===== config.mk =====
export PLATFORM = asap7
export DESIGN_NAME = serial_subtractor_32bit
export DESIGN_NICKNAME = d
export VERILOG_FILES = /design/src/rtl/serial_subtractor_32bit.sv
export SDC_FILE = /design/constraint.sdc
export NUM_CORES = 1
export LEC_CHECK = 0
export BUFFER_PORTS_ARGS = -buffer_cell BUFx4_ASAP7_75t_R
export CAP_MARGIN = 5
export CORE_MARGIN = 1.5
export CORE_UTILIZATION = 45
export CORNER = TC
export DETAILED_ROUTE_END_ITERATION = 6
export HOLD_SLACK_MARGIN = 8.0
export PLACE_DENSITY_LB_ADDON = 0.3
export SLEW_MARGIN = 15
export SYNTH_ARGS = -nofsm -noshare
export SYNTH_HDL_FRONTEND = slang
export SYNTH_SLANG_ARGS = --single-unit

===== constraint.sdc =====
# times in ps, capacitances in fF
create_clock -name clk -period 370 [get_ports clk]
set_input_delay 37 -clock clk [delete_from_list [all_inputs] [get_ports clk]]
set_output_delay 37 -clock clk [all_outputs]
set_load 5 [all_outputs]

===== src/rtl/serial_subtractor_32bit.sv =====
// Digit-serial subtractor: diff = in1 - in2 - b_in, DIGIT bits per clock,
// LSB digit first, borrow carried between cycles in a register.
// Optional feature macro: SUB_OVERFLOW_EN adds the registered ovf output
// (two's-complement signed overflow of the same subtraction).
// WIDTH is expected to be a multiple of DIGIT and larger than DIGIT.
//
// state | meaning
// IDLE  | waiting for start, result registers hold last value
// RUN   | one digit subtracted per clock, N clocks total
// DONE  | result just written, done high; start here chains a new operation
module serial_subtractor_32bit #(
    parameter int WIDTH = 32,
    parameter int DIGIT = 1
) (
    input  logic             clk,
    input  logic             rst_n,
    input  logic             start,
    input  logic [WIDTH-1:0] in1,
    input  logic [WIDTH-1:0] in2,
    input  logic             b_in,
    output logic [WIDTH-1:0] diff,
    output logic             b_out,
    output logic             busy,
    output logic             done
`ifdef SUB_OVERFLOW_EN
    ,
    output logic             ovf
`endif
);

    localparam int N = WIDTH / DIGIT;
    localparam int CNT_W = (N > 1) ? $clog2(N) : 1;
    localparam logic [CNT_W-1:0] CNT_LAST = CNT_W'(N - 1);

    typedef enum logic [1:0] {
        IDLE = 2'd0,
        RUN  = 2'd1,
        DONE = 2'd2
    } state_t;

    state_t state;
    state_t state_nxt;

    logic [WIDTH-1:0] a_sh;
    logic [WIDTH-1:0] b_sh;
    logic [WIDTH-1:0] res_sh;
    logic             borrow;
    logic [CNT_W-1:0] cnt;
    logic             capture;
    logic             last_digit;
    logic [DIGIT:0]   stage;
    logic [DIGIT-1:0] dig;
    logic             dig_bo;

    // Operands are only accepted while not busy (IDLE or DONE).
    assign capture    = start && (state != RUN);
    assign last_digit = (state == RUN) && (cnt == '0);

    // One DIGIT-wide ripple-borrow stage on the current low digit.
    always_comb begin
        stage  = {1'b0, a_sh[DIGIT-1:0]} - {1'b0, b_sh[DIGIT-1:0]}
                 - {{DIGIT{1'b0}}, borrow};
        dig    = stage[DIGIT-1:0];
        dig_bo = stage[DIGIT];
    end

    // State register.
    always_ff @(posedge clk or negedge rst_n) begin
        if (!rst_n) begin
            state <= IDLE;
        end else begin
            state <= state_nxt;
        end
    end

    // Next-state and status outputs.
    always_comb begin
        state_nxt = state;
        busy      = 1'b0;
        done      = 1'b0;
        case (state)
            IDLE: begin
                if (start) state_nxt = RUN;
            end
            RUN: begin
                busy = 1'b1;
                if (cnt == '0) state_nxt = DONE;
            end
            DONE: begin
                done      = 1'b1;
                state_nxt = start ? RUN : IDLE;
            end
            default: state_nxt = IDLE;
        endcase
    end

    // Operand shifters, carried borrow and digit down-counter.
    always_ff @(posedge clk or negedge rst_n) begin
        if (!rst_n) begin
            a_sh   <= '0;
            b_sh   <= '0;
            res_sh <= '0;
            borrow <= 1'b0;
            cnt    <= '0;
        end else if (capture) begin
            a_sh   <= in1;
            b_sh   <= in2;
            borrow <= b_in;
            cnt    <= CNT_LAST;
        end else if (state == RUN) begin
            a_sh   <= a_sh >> DIGIT;
            b_sh   <= b_sh >> DIGIT;
            res_sh <= {dig, res_sh[WIDTH-1:DIGIT]};
            borrow <= dig_bo;
            cnt    <= cnt - CNT_W'(1);
        end
    end

    // Visible result registers, written only on the final digit.
    always_ff @(posedge clk or negedge rst_n) begin
        if (!rst_n) begin
            diff  <= '0;
            b_out <= 1'b0;
        end else if (last_digit) begin
            diff  <= {dig, res_sh[WIDTH-1:DIGIT]};
            b_out <= dig_bo;
        end
    end

`ifdef SUB_OVERFLOW_EN
    logic msb_bin;

    // Borrow into the MSB recovered from the MSB sum bit: d = a ^ b ^ bin.
    assign msb_bin = stage[DIGIT-1] ^ a_sh[DIGIT-1] ^ b_sh[DIGIT-1];

    // Signed overflow = borrow into MSB differs from borrow out of MSB.
    always_ff @(posedge clk or negedge rst_n) begin
        if (!rst_n) begin
            ovf <= 1'b0;
        end else if (last_digit) begin
            ovf <= msb_bin ^ dig_bo;
        end
    end
`endif

endmodule


Word-level counts from Yosys, hierarchy flattened. Index checks and enable logic that the tools add are counted.

Register bits after elaboration: 137. Bits in latches: 0. Bits in writable memories: 0. Bits in read-only memories: 0. Input bits: 68. Output and inout bits: 35. Memories: 0.

Add/sub/neg operators: 3. Multipliers: 0. Divide/modulo/power cells: 0. $lt $le $gt $ge: 0. Equality and inequality tests: 5. Shift-type cells: 0. Multiplexer cells: 14. Bitwise operators: 1. Reduce and logical (&&, ||, !) cells: 7.

Operator list (count): 32-bit 2-to-1 mux (4); 5-bit 2-to-1 mux (2); 2-bit one-hot mux with 3 select lines (1); 5-bit zero test (1); 1-bit 2-to-1 mux (5); 5-bit by 1-bit subtractor with 5-bit output (second input constant) (1); 2-bit 2-to-1 mux (2); 2-bit != test (second input constant) (2); 2-bit AND reduction (2); 2-bit by 1-bit equality test with 1-bit output (second input constant) (1); 2-bit equality test (second input constant) (1); 1-bit logical AND (2); 2-bit zero test (1); 2-bit by 1-bit != test with 1-bit output (second input constant) (1); 2-bit nonzero test (1); 1-bit by 1-bit subtractor with 2-bit output (1); 2-bit by 1-bit subtractor with 2-bit output (1); 1-bit inverter (1).

Depth between registers and ports, before layout. Gate-level depths: netlist of the first run.

Depth after elaboration: 4. Mapped depth: 9. Mapped depth without buffers: 7.

Worst setup path before layout of the first run. No wires, ideal clock.

Kind: flip-flop to flip-flop. Start point: register state[1]. End point: register diff[14]. Setup time: 19.0 ps. Arrival time: 221.8 ps. Slack: 129.3 ps. Stages on the path, launching flop included: 9. Cell sequence: DFFASRHQNx1 -> NAND2x2 -> INVx2 -> NAND2x2 -> INVx2 -> BUFx6f -> BUFx12f -> NAND2x1 -> OA21x2.

Word-level cells in the longest chain between the ends: 2.

Ends and longest elaborated chain: from (decl) (line 41) `state_t state;`; from (signal assigned) (line 72) `state <= state_nxt;`; 2-bit by 1-bit equality test with 1-bit output (line 57) `assign last_digit = (state == RUN) && (cnt == '0);`; 1-bit logical AND (line 57); to (signal assigned) (line 125) `diff <= {dig, res_sh[WIDTH-1:DIGIT]};`; to (decl) (line 21) `output logic [WIDTH-1:0] diff,`.

Every way passes these cells. A chain may end at the register's enable or synchronous reset.

Worst setup path after layout of the first run.
Start point: register state[0]. End point: output port busy.

Word-level cells in the longest chain between the ends: 2.

Ends and longest elaborated chain: 2-bit by 1-bit equality test with 1-bit output (line 81) `case (state)`; 1-bit 2-to-1 mux (line 81); to (decl) (line 23) `output logic busy,`.

Every way passes these cells.

==> results of run 1 <==
Yosys cell counts, drive strengths merged:
cell type	number
OR3	2
AND5	1
NAND2	100
AOI22	1
OAI22	1
NOR2	2
AND2	4
TIEHI	1
OAI21	1
BUF	45
AOI21	94
AND3	32
FA	1
AO21	4
XNOR2	1
INV	43
OR2	1
OA21	34
OA211	66
DFFASRHQN	136
worst paths after layout:
path	slack, ps	startpoint	endpoint
worst max-delay path	21	state[0]	busy
worst min-delay path	13	rst_n	res_sh[4]
worst max register to register	93	cnt[3]	diff[8]
worst min register to register	53	a_sh[19]	a_sh[18]
max in group asynchronous	271	rst_n	diff[26]
min in group clk	17	in2[18]	b_sh[18]
per-layer routing:
metal  share of wire [%]  vias up
M1                     -     2383
M2                    38     3563
M3                    49      370
M4                    10       60
M5                   3.5        0
M6                     0        0
M7                     0        -
per-stage QoR:
step                hold WS [ps]  utilization [%]  instances  cell area (sq um)  power (mW)
finish                     12.92            59.87        978              120.7       1.993
global placement           56.17            54.73        877              110.4       1.545
CTS                        8.258            59.77        976              120.5       2.005
floorplan                  15.84                -        705              99.10       1.403
global route               12.03            59.87        978              120.7       2.063
detailed placement         56.58            54.73        877              110.4       1.559
kinds of logic after synthesis:
group           Yosys count  share of synthesized area [%]
fa+ha+maj                 1                         0.2190
compound gates          201                          24.56
xor+xnor                  1                         0.1721
simple gates            142                          13.67
flops                   136                          55.32
other cells               1                        0.04693
buf+inv                  88                          6.008
repair_timing:
item / 4_1_cts / 5_1_grt
setup endpoints to repair: 0 / 1
hold endpoints to repair: 110 / 2
hold buffers: 68 / 2
gates resized for setup: 0 / 2
area by class of cell:
class	count	area [sq um]	area share, %
tie cells	136	5.949	4.927
clock inverters	5	0.3645	0.3019
well taps	104	3.033	2.512
flip-flops and latches	136	51.55	42.70
repair buffers	183	17.04	14.12
multi-input cells	345	36.00	29.82
clock buffers	26	4.855	4.021
inverters	43	1.939	1.606
power groups by stage:
stage	logic [mW]	clock network (mW)	registers (mW)
after CTS	0.677	0.442	0.886
final	0.671	0.436	0.886
after detailed placement	0.664	0	0.895
after floorplan	0.529	0	0.875
after global placement	0.653	0	0.892
after global routing	0.708	0.457	0.898
registers in the layout (all words and copies together), names as in the netlist:
name and cells:
state 2, diff 32, res_sh 31, a_sh 32, cnt 5, borrow 1
b_sh 32, b_out 1
worst min-delay path, delay by kind of cell:
family,cells,cell delay (ps)
buffers and inverters,4,86
==> summary.md, run 1 <==
| Metric | Value |
|---|---|
| VDD IR max | `5340 uV` |
| Detailed-route DRC error count | `0` |
| Critical path's largest stage delay | `68 ps` |
| Leak Pwr | `91.43 nW` |
| Die W | `17.39 um` |
| P_sw | `0.6682 mW` |
| DRT Pass-1 Iters | `4` |
| Routed length on M4 | `168 um` |
| Setup ws final | `20.59 ps` |
| Initial Util | `46.21%` |
| Startpoint Class | `register` |
| Setup WS pre-CTS | `95.05 ps` |
| WP data arrival | `312 ps` |
| Pint | `1.325 mW` |
| Setup crit end kind | `output port` |
| Die area | `302.4 sq um` |
| Num rows | `52` |
| Clock network power share | `21.9%` |
| CTS buffer count | `17` |
| Comb pwr share | `33.7%` |
| Commonest non-fill, non-tap cells in the layout | `DFFASRHQNx1 (136), TIEHIx1 (136), BUFx4 (102)` |
| Clock Sinks | `136` |
| CP required | `333 ps` |
| Post-Syn Area | `93.20 sq um` |
| Post-synthesis sequential area ratio | `55.32%` |
| Final WL | `1679 um` |
| Rel. slew slack | `35.60%` |
| First DRT Iteration DRCs | `229` |
| Minimum clock period | `349.4 ps` |
| Dpl hpwl | `1129 um` |
| Max Cap Violations | `0` |
| Vertical die dimension | `17.39 um` |
| Synthesized area per cell | `0.1635 sq um` |
| Clock Latency Late Sink | `83 ps` |
| Crit path depth | `5` |
| Synth cell types | `26` |
| Main area contributors after synthesis | `DFFASRHQNx1 (55%), AOI21x1 (12%), NAND2x1 (9.2%)` |
| CP bufs+invs | `4` |
| Worst path top cell family by delay | `buffers and inverters` |
| Number of I/O port buffers | `102` |
| Cells after Synth | `570` |
| Vias in the first global route | `6064` |
| Status | `finished clean` |
| GR Util M3 | `13.24%` |
| Final Max Slew Viols | `0` |
| Setup-failing EPs final | `0` |
| H-tree levels | `4` |
| CP Class | `reg -> out` |
| Clk buf depth | `2` |
| Largest net degree at the start of global routing | `102` |
| Grt ovf | `0` |
| Routed length on M2 | `632 um` |
| Setup bufs post-CTS | `0` |
| Setup total negative slack | `0 ps` |
| M4 Usage GRT | `2.805%` |
| Routed M3 length | `819 um` |
| Gpl congestion | `0.5343` |
| Slew of the pin with the lowest slew margin | `206.1 ps` |
| Final Hold Viols | `0` |
| Vias per Instance | `6.519` |
| Antenna-violating nets left | `0` |
| Nets | `931` |
| Ant diodes | `0` |
| Switching share of total power | `33.52%` |
| CTS tree | `done` |
| FILL cells | `994` |
| I/O pin cnt | `103` |
| Core Region | `201.7 sq um` |
| Layout cell share with drive strength beyond 1 | `37.30%` |
| Via Count | `6376` |
| Reg2reg path depth | `6` |
| CP Cell Sequence | `INVx2, NAND2x2, INVx3, BUFx8, BUFx4f` |
| WL per Instance | `1.717 um` |
| Top-area cell type share of the netlist area | `55.32%` |
| CTS clk-pin slew, worst paths | `14 ps` |
| Seq pwr share | `44.4%` |
| Clock skew | `4.899 ps` |
| Pwr Density | `16510 mW/mm^2` |
| GRT busiest layer | `M2` |
| Peak Freq | `2862 MHz` |
| Max stage delay cell, worst path | `DFFASRHQNx1` |
| Fin crit share | `94.43%` |
| Hold WC Path Type | `in -> async` |
| M2 usage | `15.75%` |
| Area Growth Syn to Fin | `29.55%` |
| Crit-path max FO | `68` |
| First-pass GRT wire length | `2815 um` |
| Global Route Usage Sum | `6.930%` |
| Area leader, netlist | `DFFASRHQNx1` |
| Yosys warnings | `1` |
| Clock Tree Root | `BUFx4` |
| Yosys reg bits | `136` |
| RSZ-0062 raised after global routing | `false` |
No activity file was read; power rests on OpenSTA's default activity.
==> inputs of run 2 (changes only) <==
- clock period: 370 -> 450 ps (I/O delays scaled with it)
==> summary.md, run 2 (same netlist as run 1, synthesis figures left out) <==
| Metric | Value |
|---|---|
| Final Util | `59.25%` |
| Final Max Slew Viols | `0` |
| First DRT Iteration DRCs | `238` |
| Clock Tree Root | `BUFx4` |
| Vertical die dimension | `17.39 um` |
| Finished Layout Cells | `970` |
| Fin crit share | `85.44%` |
| Crit path capture | `busy` |
| Reg2reg path depth | `6` |
| Detailed-route DRC error count | `0` |
| Minimum clock period | `384.5 ps` |
| Vias per Instance | `6.568` |
| I/O pin cnt | `103` |
| CP Launch Point | `state[0]` |
| Clock skew | `5.314 ps` |
| Crit-path max FO | `68` |
| Die area | `302.4 sq um` |
| VDD IR max | `5469 uV` |
| Slew of the pin with the lowest slew margin | `272.4 ps` |
| Largest regs | `a_sh (32), b_sh (32), diff (32)` |
| Setup WS pre-CTS | `146.4 ps` |
| Peak Freq | `2601 MHz` |
| Pint | `1.059 mW` |
| Via Count | `6371` |
| Nets | `922` |
| Reg2reg start | `cnt[3]` |
| Grt ovf | `0` |
| Leak Pwr | `89.68 nW` |
| Number of I/O port buffers | `102` |
| Hold WC Path Type | `in -> reg` |
| Setup bufs post-CTS | `0` |
| CP Class | `reg -> out` |
| Final Hold Viols | `0` |
| Core Region | `201.7 sq um` |
| Startpoint Class | `register` |
| RSZ-0062 raised after global routing | `false` |
| Max Cap Violations | `0` |
| Post-DP Area | `110.1 sq um` |
| Placed insts | `876` |
| Vias in the first global route | `5922` |
| Antenna-violating nets left | `0` |
| Num rows | `52` |
| First-pass GRT wire length | `2841 um` |
| Reg-to-Reg End | `diff[18]` |
| Setup crit end kind | `output port` |
| Clk buf depth | `2` |
| Gpl congestion | `0.5222` |
| CTS buffer count | `17` |
| Fin area | `119.5 sq um` |
| CTS tree | `done` |
| Initial Util | `46.21%` |
| Comb pwr share | `34.1%` |
| Status | `finished clean` |
| Dpl hpwl | `1147 um` |
| Seq pwr share | `45.1%` |
| Setup-failing EPs final | `0` |
| CTS clk-pin slew, worst paths | `16 ps` |
| CP required | `405 ps` |
| Setup total negative slack | `0 ps` |
| WP data arrival | `339 ps` |
| Clock Latency Late Sink | `84 ps` |
| Die W | `17.39 um` |
| WL per Instance | `1.787 um` |
| Layout cell share with drive strength beyond 1 | `36.72%` |
| Clock Sinks | `136` |
| Commonest non-fill, non-tap cells in the layout | `DFFASRHQNx1 (136), TIEHIx1 (136), BUFx4 (103)` |
| Largest net degree at the start of global routing | `115` |
| Pwr Density | `13560 mW/mm^2` |
| Setup ws final | `65.54 ps` |
| Rel. slew slack | `14.87%` |
| Clock network power share | `20.8%` |
| Global Route Usage Sum | `7.020%` |
| Area Growth Syn to Fin | `28.22%` |
| DRT Pass-1 Iters | `4` |
| Ant diodes | `0` |
| Final WL | `1733 um` |
| Switching share of total power | `34.66%` |
| H-tree levels | `4` |
| P_sw | `0.5616 mW` |
| Post-CTS sizing | `0` |
| R2R setup slack | `139 ps` |
## run 2: changes by cell type in the layout (fill, tap and decap cells not counted), sizes merged
cell  before  now
BUF      209  195
INV       48   54
## run 2: worst min path at each step
stage | endpoint | slack [ps] | from | cells after the start
6_report | a_sh[21] | 9 | in1[21] | 4
5_1_grt | a_sh[29] | 8 | in1[29] | 4
3_3_place_gp | b_sh[15] | 56 | b_sh[16] | 1
2_1_floorplan | a_sh[0] | 24 | rst_n | 0
3_5_place_dp | diff[8] | 56 | rst_n | 1
4_1_cts | b_sh[11] | 8 | in2[11] | 4
## run 2: timing repair
item                       4_1_cts  5_1_grt
hold endpoints to repair        49       33
setup endpoints to repair        0        0
hold buffers                    29       33
## run 2: area by class of cell
| class | instances | area [sq um] |
|---|---|---|
| Clock buffer | 21 | 4.024 |
| Clock inverter | 11 | 0.8456 |
| Fill cell | 1026 | 82.17 |
| Inverter | 43 | 1.939 |
| Multi-Input combinational cell | 345 | 36.00 |
| Sequential cell | 136 | 51.55 |
| Tap cell | 104 | 3.033 |
| Tie cell | 136 | 5.949 |
| Timing Repair Buffer | 174 | 16.15 |
## run 2: power by group through the flow
| stage | Sequential [mW] | Clock, mW | Combinational, mW |
|---|---|---|---|
| after global placement | 0.734 | 0 | 0.538 |
| after global routing | 0.741 | 0.353 | 0.582 |
| after CTS | 0.731 | 0.341 | 0.552 |
| after detailed placement | 0.738 | 0 | 0.547 |
| after floorplan | 0.719 | 0 | 0.435 |
| final | 0.730 | 0.337 | 0.553 |
## run 2: critical path, stage by stage (launching register included)
cell and delay, ps:
DFFASRHQNx1 68, INVx2 18, NAND2x2 14, INVx3 12, BUFx6f 56, BUFx4 61
## run 2: metal layers
metal	GRT usage [%]	vias up	wire length, um
M1	-	2366	-
M2	15.83	3589	646
M3	13.56	345	854
M4	3.012	71	167
M5	2.133	0	65
M6	0	0	0
M7	0	-	0
## run 2: stage by stage
step / total power [mW] / hold slack, ps
3_5_place_dp: 1.285 / 56.20
5_1_grt: 1.676 / 8.099
3_3_place_gp: 1.273 / 56.02
4_1_cts: 1.624 / 8.073
6_report: 1.620 / 9.410
2_1_floorplan: 1.154 / 23.84
